--- src/rtl/serial_result_receiver_pkg.sv ---
// Shared constants and state encoding for the serial result link.
// RESULT_WIDTH is also used by the adder datapath so both ends agree on the word size.
package serial_result_receiver_pkg;

  localparam int RESULT_WIDTH = 5;
  localparam int RESULT_DEPTH = 2;
  localparam int RESULT_CNT_W = 8;

  typedef enum logic {
    IDLE  = 1'b0,
    SHIFT = 1'b1
  } rxState_t;

endpackage

--- src/rtl/serial_result_receiver_result_fifo.sv ---
// Two-entry result buffer. entry0 is always the head, so the head word is a plain
// register and stays put while nothing is popped.
module result_fifo
  import serial_result_receiver_pkg::*;
#(
  parameter int WIDTH = RESULT_WIDTH
) (
  input  logic             clk,
  input  logic             reset,
  input  logic             push,
  input  logic             pop,
  input  logic [WIDTH-1:0] pushData,
  output logic [WIDTH-1:0] headData,
  output logic             accepted,
  output logic             full,
  output logic             empty
);

  logic [WIDTH-1:0] entry0;
  logic [WIDTH-1:0] entry1;
  logic [1:0]       count;
  logic             popOk;

  assign empty    = (count == 2'd0);
  assign full     = (count == 2'd2);
  assign popOk    = pop && !empty;
  // A pop in the same cycle frees a slot, so a full buffer can still take the push.
  assign accepted = push && (!full || popOk);
  assign headData = entry0;

  always_ff @(posedge clk or negedge reset) begin
    if (!reset) begin
      entry0 <= '0;
      entry1 <= '0;
      count  <= 2'd0;
    end else begin
      case ({accepted, popOk})
        2'b10: begin
          if (empty) entry0 <= pushData;
          else       entry1 <= pushData;
          count <= count + 2'd1;
        end
        2'b01: begin
          entry0 <= entry1;
          entry1 <= '0;
          count  <= count - 2'd1;
        end
        2'b11: begin
          if (full) begin
            entry0 <= entry1;
            entry1 <= pushData;
          end else begin
            entry0 <= pushData;
          end
        end
        default: ;
      endcase
    end
  end

endmodule

--- src/rtl/serial_result_receiver.sv ---
// Receiving end of the serial-adder result link: reassembles LSB-first serial words,
// buffers them in result_fifo and hands them downstream over valid/ready.
module serial_result_receiver
  import serial_result_receiver_pkg::*;
#(
  parameter int WIDTH = RESULT_WIDTH,
  parameter int DEPTH = RESULT_DEPTH,
  parameter int CNT_W = RESULT_CNT_W
) (
  input  logic             clk,
  input  logic             reset,
  input  logic             start_in,
  input  logic             serial_in,
  output logic [WIDTH-1:0] data_out,
  output logic             valid_out,
  input  logic             ready_in,
  output logic             busy,
  output logic             frame_err,
  output logic             overrun,
  output logic [CNT_W-1:0] frame_count
);

  localparam int BCW = $clog2(WIDTH);

  rxState_t         state;
  rxState_t         nextState;
  logic [BCW-1:0]   bitCnt;
  logic [WIDTH-1:0] shiftReg;
  logic [WIDTH-1:0] wordOut;
  logic             lastBit;
  logic             pushWord;
  logic             popWord;
  logic             accepted;
  logic             fifoFull;
  logic             fifoEmpty;

  assign lastBit = (bitCnt == BCW'(WIDTH - 1));
  // The final bit goes straight into the buffer on the edge that samples it.
  assign wordOut = {serial_in, shiftReg[WIDTH-2:0]};
  assign popWord = valid_out && ready_in;

  always_ff @(posedge clk or negedge reset) begin
    if (!reset) state <= IDLE;
    else        state <= nextState;
  end

  always_comb begin
    nextState = state;
    pushWord  = 1'b0;
    case (state)
      IDLE:  if (start_in) nextState = SHIFT;
      SHIFT: begin
        if (start_in) begin
          nextState = SHIFT;
        end else if (lastBit) begin
          nextState = IDLE;
          pushWord  = 1'b1;
        end
      end
      default: nextState = IDLE;
    endcase
  end

  always_ff @(posedge clk or negedge reset) begin
    if (!reset) begin
      shiftReg    <= '0;
      bitCnt      <= '0;
      frame_err   <= 1'b0;
      overrun     <= 1'b0;
      frame_count <= '0;
    end else begin
      frame_err <= (state == SHIFT) && start_in;
      overrun   <= pushWord && !accepted;
      if (accepted) frame_count <= frame_count + CNT_W'(1);
      // A start always restarts assembly, discarding any partial word.
      if (start_in) begin
        shiftReg <= {{(WIDTH-1){1'b0}}, serial_in};
        bitCnt   <= BCW'(1);
      end else if (state == SHIFT) begin
        shiftReg[bitCnt] <= serial_in;
        bitCnt           <= lastBit ? '0 : bitCnt + BCW'(1);
      end
    end
  end

  result_fifo #(.WIDTH(WIDTH)) uFifo (
    .clk      (clk),
    .reset    (reset),
    .push     (pushWord),
    .pop      (popWord),
    .pushData (wordOut),
    .headData (data_out),
    .accepted (accepted),
    .full     (fifoFull),
    .empty    (fifoEmpty)
  );

  assign valid_out = !fifoEmpty;
  assign busy      = (state == SHIFT);

endmodule

--- config.mk ---
export PLATFORM = asap7
export DESIGN_NAME = serial_result_receiver
export DESIGN_NICKNAME = d
export VERILOG_FILES = /design/src/rtl/serial_result_receiver_pkg.sv /design/src/rtl/serial_result_receiver_result_fifo.sv /design/src/rtl/serial_result_receiver.sv
export SDC_FILE = /design/constraint.sdc
export NUM_CORES = 1
export LEC_CHECK = 0
export ABC_AREA = 1
export BUFFER_PORTS_ARGS = -buffer_cell BUFx2_ASAP7_75t_R
export CORE_MARGIN = 1
export CORE_UTILIZATION = 45
export CORNER = WC
export DETAILED_ROUTE_END_ITERATION = 12
export GPL_TIMING_DRIVEN = 0
export PLACE_DENSITY = 0.66
export SYNTH_ARGS = -nofsm -noshare
export SYNTH_HDL_FRONTEND = slang
export SYNTH_SLANG_ARGS = --single-unit
--- constraint.sdc ---
# times in ps, capacitances in fF
create_clock -name clk -period 482 [get_ports clk]
set_clock_uncertainty 10 [all_clocks]
set_input_delay 96.4 -clock clk [delete_from_list [all_inputs] [get_ports clk]]
set_output_delay 96.4 -clock clk [all_outputs]
set_load 5 [all_outputs]
==> out/results.ini, run 1 <==
[run_status]
status = finished, final reports clean

[setup_path]
reg2reg_slack_ps = 48
crit_path_end_kind = flip-flop
path_depth = 7
cp.arrival_ps = 467
cp-start-kind = flip-flop
r2r_cells = 7
critPathTopFamily = compound AO/OA/AOI/OAI gates
cp_max_fo = 10
crit_path_cell_trace = AND2x2 -> NAND3x2 -> BUFx12f -> INVx3 -> AOI21x1 -> AOI21x1 -> AOI21x1
reg2reg_to = uFifo.headData[4]$_DFFE_PN0P_
cpMostUsedCell = AOI21x1
reg2reg_from = bitCnt[0]$_DFFE_PN0P_
setup.worst_path.end = uFifo.headData[4]$_DFFE_PN0P_
path_class = reg -> reg
cp_slowest_cell = DFFASRHQNx1
max_stage_delay_ps = 119
cp-startpoint = bitCnt[0]$_DFFE_PN0P_
worstPathRequired_ps = 515
cp_num_buf_inv = 2

[pwr]
powerDensity_mw_per_mm2 = 8150
leakage_nw = 298
fin_total_pwr_mw = 0.255
vdd_ir_drop_max_mv = 1.43

[placement]
globalplace.congestion = 0.517
hpwlAfterDp_um = 295
port_buffers = 20
place_area_um2 = 30.5
pre_cts_ws_ps = 56.9

[drt]
drt-pass1-iter-count = 2
wl_per_cell_um = 1.26
vias = 1612
wirelength_um = 377
wl_m2_um = 154
wl_m3_um = 177
drc = 0
drt_iter0_markers = 23
m4_length_um = 28
ant_nets = 0
avgViaCountPerCell = 5.39

[synthesis]
synth_comb_area_leader = simple AND/OR/NAND/NOR gates
synth_seq_cells = 30
syn_area_per_cell_um2 = 0.139
synth-seq-area-share = 0.435
syn_area_um2 = 26.2
synth_cells = 188
synth-adder-area-share = 0
yosysWarnings = 1
synth_compound_area_frac = 0.201
yosys.area_share.simple = 0.227
synth_xor_area_frac = 0.0306
synth_cell_types = 26

[floorplanning]
die_w_um = 9.63
core_um2 = 55.1
start_util = 0.475
io_pins = 22
fp-row-count = 27
die-area_um2 = 92.7
die_y_um = 9.63

[timing]
max_slew.worst_pin.slew_ps = 202
setup_viol = 0
setup_tns_ps = 0
period_needed_ps = 434
fin_crit_sh = 0.900
setup_slack_ps = 48.2
slew_violations = 0
hold_violations = 0
whs_ps = 15.8
fmax_mhz = 2310
rsz0062_at_grt = false
maxSlewHeadroom = 0.369

[clock_tree]
cts.htree.levels = 2
post_cts_resized = 0
clockBufferDepth = 2
clock-root-buffer = BUFx2
clk_pin_slew_worst_paths_ps = 43
cts_tree = done
cts_buffers = 5
postCtsSetupRepairBufs = 0
clock_latency_ps = 73
cts_sinks = 30
cts_hold_buf = 0

[final_layout]
nNetsFinal = 249
diodes = 0
drive_gt1_frac = 0.273
fin_area_um2 = 31.4
syn2layout_area_growth_pct = 19.8

[hold_path]
hold_class = in -> reg

[grt]
grt_pass1_wl_um = 644
grt_overflow_total = 0
grt_usage = 0.0562
grt_max_degree = 31
grt_pass1_vias = 1505

[run]
cap_violations = 0

-- cells by family (layout without fill, tap and decap cells) --
group / after synthesis / in the layout
xor gates and xnor gates: 5 / 5
other: 1 / 30
DFF: 30 / 30
and+or+nand+nor: 58 / 58
AOI/OAI and AO/OA: 46 / 46
buffers and inverters: 48 / 76
-- worst min-delay path by stage --
stage	endpoint	cells after the start	start	slack, ps
after detailed placement	uFifo.entry1[1]$_DFFE_PN0P_	1	uFifo.entry1[1]$_DFFE_PN0P_	72
after global routing	bitCnt[2]$_DFFE_PN0P_	2	start_in	10
after CTS	bitCnt[2]$_DFFE_PN0P_	2	start_in	15
final	bitCnt[2]$_DFFE_PN0P_	2	start_in	16
after global placement	uFifo.entry1[4]$_DFFE_PN0P_	1	uFifo.entry1[4]$_DFFE_PN0P_	70
after floorplan	bitCnt[0]$_DFFE_PN0P_	0	reset	58
-- cell usage after synthesis --
cell type / n / area (um^2)
INVx2: 2 / 0.117
BUFx12f: 2 / 0.525
BUFx3: 3 / 0.262
NOR2x1: 13 / 1.14
XOR2x2: 5 / 0.802
INVx1: 39 / 1.71
INVx3: 1 / 0.0729
NAND3x2: 1 / 0.292
OR3x1: 2 / 0.175
BUFx2: 1 / 0.0729
AO22x1: 1 / 0.131
AO21x1: 3 / 0.262
NAND3x1: 2 / 0.321
DFFASRHQNx1: 30 / 11.4
OAI21x1: 15 / 1.75
OA21x2: 3 / 0.306
AND2x4: 1 / 0.146
AOI21x1: 23 / 2.68
NOR2x2: 3 / 0.437
AO32x1: 1 / 0.117
NOR3x1: 4 / 0.642
NAND2x1: 12 / 1.05
OR2x2: 7 / 0.612
AND2x2: 10 / 0.875
TIEHIx1: 1 / 0.0437
AND3x1: 3 / 0.262
-- state kept, by name (all words and copies together) (netlist names) --
signal          cells
shiftReg            4
uFifo.entry1        5
overrun             1
bitCnt              3
uFifo.headData      5
frame_err           1
uFifo.count         2
frame_count         8
busy                1
-- metrics by stage --
step,utilization,std cells
6_report,0.569,299
5_1_grt,0.569,299
4_1_cts,0.569,299
3_5_place_dp,0.553,291
3_3_place_gp,0.553,291
2_1_floorplan,-,217
-- final cells by class --
type / count / area [um^2]
inverters: 42 / 1.90
multi-input cells: 109 / 12.0
repair buffers: 20 / 1.46
well taps: 54 / 1.57
tie cells: 30 / 1.31
clock buffers: 8 / 0.889
fillers: 318 / 23.8
flip-flops and latches: 30 / 11.4
plain buffers: 6 / 0.860
-- report_power, final --
part / leakage [nW] / internal [mW] / switching, mW
registers: 68.7 / 0.0749 / 0.0152
clock network: 14.6 / 0.0245 / 0.0188
logic: 215 / 0.0484 / 0.0734
-- layer usage --
metal,GRT usage,vias to the layer above,part of all wire
M1,-,657,-
M2,0.121,872,0.41
M3,0.108,64,0.47
M4,0.0227,19,0.074
M5,0.0251,0,0.045
M6,0,0,0
M7,0,-,0
-- worst register-to-register path, stage by stage, from the launching register on --
cell	delay, ps
DFFASRHQNx1	119
AND2x2	58
NAND3x2	34
BUFx12f	40
INVx3	12
AOI21x1	70
AOI21x1	39
AOI21x1	23
-- cells in the final DEF (no fill, tap or decap), drive strengths merged --
cell | netlist | final
INV | 42 | 42
BUF | 6 | 34
DFFASRHQN | 30 | 30
TIEHI | 1 | 30
AOI21 | 23 | 23
NOR2 | 16 | 16
OAI21 | 15 | 15
NAND2 | 12 | 12
AND2 | 11 | 11
OR2 | 7 | 7
XOR2 | 5 | 5
NOR3 | 4 | 4
AND3 | 3 | 3
AO21 | 3 | 3
OA21 | 3 | 3
NAND3 | 3 | 3
OR3 | 2 | 2
AO32 | 1 | 1
AO22 | 1 | 1
Note: power is estimated with default switching activity, not from simulation.
==> inputs of run 2 (changes only) <==
- CTS_BUF_LIST: not set -> BUFx8_ASAP7_75t_R
==> out/results.ini, run 2 (synthesized netlist as in run 1, its figures left out) <==
[pwr]
vdd_ir_drop_max_mv = 1.73
fin_total_pwr_mw = 0.276
powerDensity_mw_per_mm2 = 8660
leakage_nw = 310

[final_layout]
diodes = 0
syn2layout_area_growth_pct = 21.8
layout_commonest_cell = INVx1
layout_common_cells = INVx1 (39), DFFASRHQNx1 (30), TIEHIx1 (30)
final_util = 0.578
regArea_um2 = 11.4
nNetsFinal = 249
fill_cells = 315
regMostFlops = frame_count
multi_input_area_um2 = 12.0
largest_reg_flops = 8
drive_gt1_frac = 0.273
fin_area_um2 = 31.9

[floorplanning]
die-area_um2 = 92.7
core_um2 = 55.1
fp-row-count = 27
die_w_um = 9.63
io_pins = 22
die_y_um = 9.63
start_util = 0.475

[drt]
avgViaCountPerCell = 5.36
vias = 1604
wirelength_um = 376
drc = 0
drt-pass1-iter-count = 2
wl_per_cell_um = 1.26
ant_nets = 0
drt_iter0_markers = 17

[clock_tree]
clockBufferDepth = 2
clk_pin_slew_worst_paths_ps = 20
cts.htree.levels = 2
postCtsSetupRepairBufs = 0
cts_tree = done
cts_hold_buf = 0
clock_latency_ps = 65
cts_sinks = 30
cts_buffers = 5
post_cts_resized = 0
clock-root-buffer = BUFx8

[timing]
setup_tns_ps = 0
setup_viol = 0
fin_crit_sh = 0.887
rsz0062_at_grt = false
maxSlewHeadroom = 0.370
fmax_mhz = 2340
period_needed_ps = 428
whs_ps = 29.7
slew_violations = 0
max_slew.worst_pin.slew_ps = 202
hold_violations = 0

[setup_path]
cpMostUsedCell = AOI21x1
cp_slowest_cell = DFFASRHQNx1
cp_max_fo = 10
cp-start-kind = flip-flop
path_class = reg -> reg
crit_path_end_kind = flip-flop
cp.arrival_ps = 452
max_stage_delay_ps = 111
crit_path_cell_trace = AND2x2 -> NAND3x2 -> BUFx12f -> INVx3 -> AOI21x1 -> AOI21x1 -> AOI21x1
worstPathRequired_ps = 506

[grt]
grt_overflow_total = 0
grt_usage = 0.0575
grt_pass1_wl_um = 648
grt_max_degree = 31
grt_pass1_vias = 1498

[placement]
hpwlAfterDp_um = 295
port_buffers = 20
place_area_um2 = 30.5
globalplace.congestion = 0.517

[hold_path]
hold_class = in -> reg

[run]
cap_violations = 0

[run_status]
status = finished, final reports clean

-- run 2: cell count changes in the layout (fill, tap and decap cells not counted) --
cell and delta:
BUFx8 +5, BUFx2 -5
-- run 2: final timing paths --
check | startpoint | endpoint | slack (ps) | depth (start not counted)
setup / recovery | bitCnt[0]$_DFFE_PN0P_ | uFifo.headData[4]$_DFFE_PN0P_ | 54 | 7
hold / removal | start_in | bitCnt[2]$_DFFE_PN0P_ | 30 | 2
setup reg to reg | bitCnt[0]$_DFFE_PN0P_ | uFifo.headData[4]$_DFFE_PN0P_ | 54 | 7
hold reg to reg | uFifo.entry1[3]$_DFFE_PN0P_ | uFifo.entry1[3]$_DFFE_PN0P_ | 70 | 1
max in group asynchronous | reset | uFifo.headData[1]$_DFFE_PN0P_ | 361 | 1
min in group asynchronous | reset | frame_count[7]$_DFFE_PN0P_ | 60 | 1
-- run 2: power by group --
group / switching (mW) / total, mW / leakage (nW) / internal (mW)
Sequential: 0.0152 / 0.0907 / 68.7 / 0.0754
Clock: 0.0197 / 0.0635 / 26.4 / 0.0437
Combinational: 0.0734 / 0.122 / 215 / 0.0484
Total: 0.108 / 0.276 / 310 / 0.168
-- run 2: worst max-delay path, delay by kind of cell, from the launching register on --
| kind | cells | cell delay, ps |
|---|---|---|
| AO/OA/AOI/OAI | 3 | 130 |
| flip-flops | 1 | 111 |
| buffers and inverters | 2 | 50 |
| AND/OR/NAND/NOR | 2 | 92 |
-- run 2: per-layer routing --
metal	wire length [um]	up-vias	track usage
M1	-	657	-
M2	151	859	0.124
M3	174	67	0.106
M4	30	21	0.0240
M5	20	0	0.0312
M6	0	0	0
M7	0	-	0
-- run 2: per-stage QoR --
step	setup slack [ps]	std cells
final	54.3	299
after global routing	38.6	299
after CTS	53.4	299
after detailed placement	56.9	291
after global placement	55.1	291
after floorplan	76.5	217
-- run 2: final cells by class --
type / count / area share
Buffer: 6 / 0.0270
Clock buffer: 8 / 0.0439
Sequential cell: 30 / 0.357
Inverter: 42 / 0.0595
Tap cell: 54 / 0.0494
Multi-Input combinational cell: 109 / 0.376
Tie cell: 30 / 0.0412
Timing Repair Buffer: 20 / 0.0457
==> inputs of run 3 (changes only) <==
- CORE_UTILIZATION: 45 -> 40
- PLACE_DENSITY: 0.66 -> not set
- PLACE_DENSITY_LB_ADDON: not set -> 0.2
==> out/results.ini, run 3 (synthesized netlist as in run 1, its figures left out) <==
[grt]
grt_overflow_total = 0
top_usage_layer = M2
grt_usage = 0.0548
grt_pass1_vias = 1600
grt_max_degree = 31
grt_pass1_wl_um = 701
use_m3 = 0.104
use_m4 = 0.0231
use_m2 = 0.121

[clock_tree]
cts_sinks = 30
clock-root-buffer = BUFx8
post_cts_resized = 0
cts_buffers = 5
clock_latency_ps = 66
cts_hold_buf = 0
clk_pin_slew_worst_paths_ps = 20
cts_tree = done
cts.htree.levels = 2
postCtsSetupRepairBufs = 0
clockBufferDepth = 2

[drt]
drt_iter0_markers = 32
vias = 1593
drc = 0
drt-pass1-iter-count = 2
wirelength_um = 395
ant_nets = 0
wl_per_cell_um = 1.30
avgViaCountPerCell = 5.26

[setup_path]
worstPathRequired_ps = 506
cpMostUsedCell = AOI21x1
cp-start-kind = flip-flop
crit_path_cell_trace = AND2x2 -> NAND3x2 -> BUFx12f -> INVx3 -> AOI21x1 -> AOI21x1 -> AOI21x1
path_class = reg -> reg
cp_max_fo = 10
crit_path_end_kind = flip-flop
cp_slowest_cell = DFFASRHQNx1
cp.arrival_ps = 452
max_stage_delay_ps = 109

[final_layout]
drive_gt1_frac = 0.269
layout_commonest_cell = INVx1
largest_reg_flops = 8
fin_area_um2 = 31.7
regMostFlops = frame_count
nNetsFinal = 249
syn2layout_area_growth_pct = 21.3
diodes = 0
layout_common_cells = INVx1 (40), DFFASRHQNx1 (30), TIEHIx1 (30)

[floorplanning]
die-area_um2 = 102
die_y_um = 10.1
die_w_um = 10.1
fp-row-count = 29
start_util = 0.415
core_um2 = 63.0
io_pins = 22

[timing]
setup_tns_ps = 0
setup_viol = 0
fin_crit_sh = 0.887
fmax_mhz = 2340
max_slew.worst_pin.slew_ps = 209
hold_violations = 0
maxSlewHeadroom = 0.346
slew_violations = 0
period_needed_ps = 428
rsz0062_at_grt = false

[placement]
globalplace.congestion = 0.526
port_buffers = 20
place_area_um2 = 30.6
hpwlAfterDp_um = 305

[pwr]
vdd_ir_drop_max_mv = 1.95
powerDensity_mw_per_mm2 = 8400
fin_total_pwr_mw = 0.267
leakage_nw = 304

[hold_path]
hold_class = in -> reg

[run_status]
status = finished, final reports clean

[run]
cap_violations = 0

==> run 3: cell types whose count changed in the layout (fill, tap and decap cells not counted) <==
cell,before,now
INVx2,2,3
BUFx8,8,6
INVx1,39,40
==> run 3: power breakdown <==
part	total (mW)	internal (mW)	switching, mW	leakage (nW)
Clock	0.0540	0.0336	0.0204	20.9
Sequential	0.0907	0.0754	0.0152	68.7
Combinational	0.122	0.0484	0.0732	215
Total	0.267	0.157	0.109	304
==> run 3: area by class of cell <==
class                   instances  area [um^2]
multi-input cells             109         12.0
repair buffers                 20         1.46
flip-flops and latches         30         11.4
inverters                      42         1.90
plain buffers                   6        0.860
tie cells                      30         1.31
clock buffers                   6         1.05
well taps                      58         1.69
clock inverters                 2        0.102
fillers                       354         31.3
==> run 3: per-layer routing <==
metal | part of all wire | routed length (um)
M6 | 0 | 0
M7 | 0 | 0
M3 | 0.48 | 189
M5 | 0.035 | 14
M4 | 0.066 | 26
M2 | 0.42 | 166
==> run 3: worst max-delay path, delay by kind of cell (launching register included) <==
| family | cells | cell delay (ps) |
|---|---|---|
| AND/OR/NAND/NOR | 2 | 91 |
| flip-flops | 1 | 109 |
| AO/OA/AOI/OAI | 3 | 132 |
| buffers and inverters | 2 | 50 |
==> run 3: metrics by stage <==
stage          instances  utilization  worst slack [ps]  hold WS [ps]
6_report             303        0.504              54.4          28.1
5_1_grt              303        0.504              30.5          27.6
4_1_cts              303        0.504              50.8          28.6
3_5_place_dp         295        0.486              51.4          71.8
3_3_place_gp         295        0.486              52.3          70.4
2_1_floorplan        217            -              76.5          58.2
==> run 3: final timing paths <==
path / start / to / slack [ps] / depth (start not counted)
min: start_in / bitCnt[2]$_DFFE_PN0P_ / 28 / 2
max in group asynchronous: reset / frame_count[7]$_DFFE_PN0P_ / 359 / 1
max: bitCnt[0]$_DFFE_PN0P_ / uFifo.headData[3]$_DFFE_PN0P_ / 54 / 7
max reg2reg: bitCnt[0]$_DFFE_PN0P_ / uFifo.headData[3]$_DFFE_PN0P_ / 54 / 7
min reg2reg: uFifo.entry1[4]$_DFFE_PN0P_ / uFifo.entry1[4]$_DFFE_PN0P_ / 71 / 1
min in group asynchronous: reset / uFifo.headData[1]$_DFFE_PN0P_ / 63 / 1
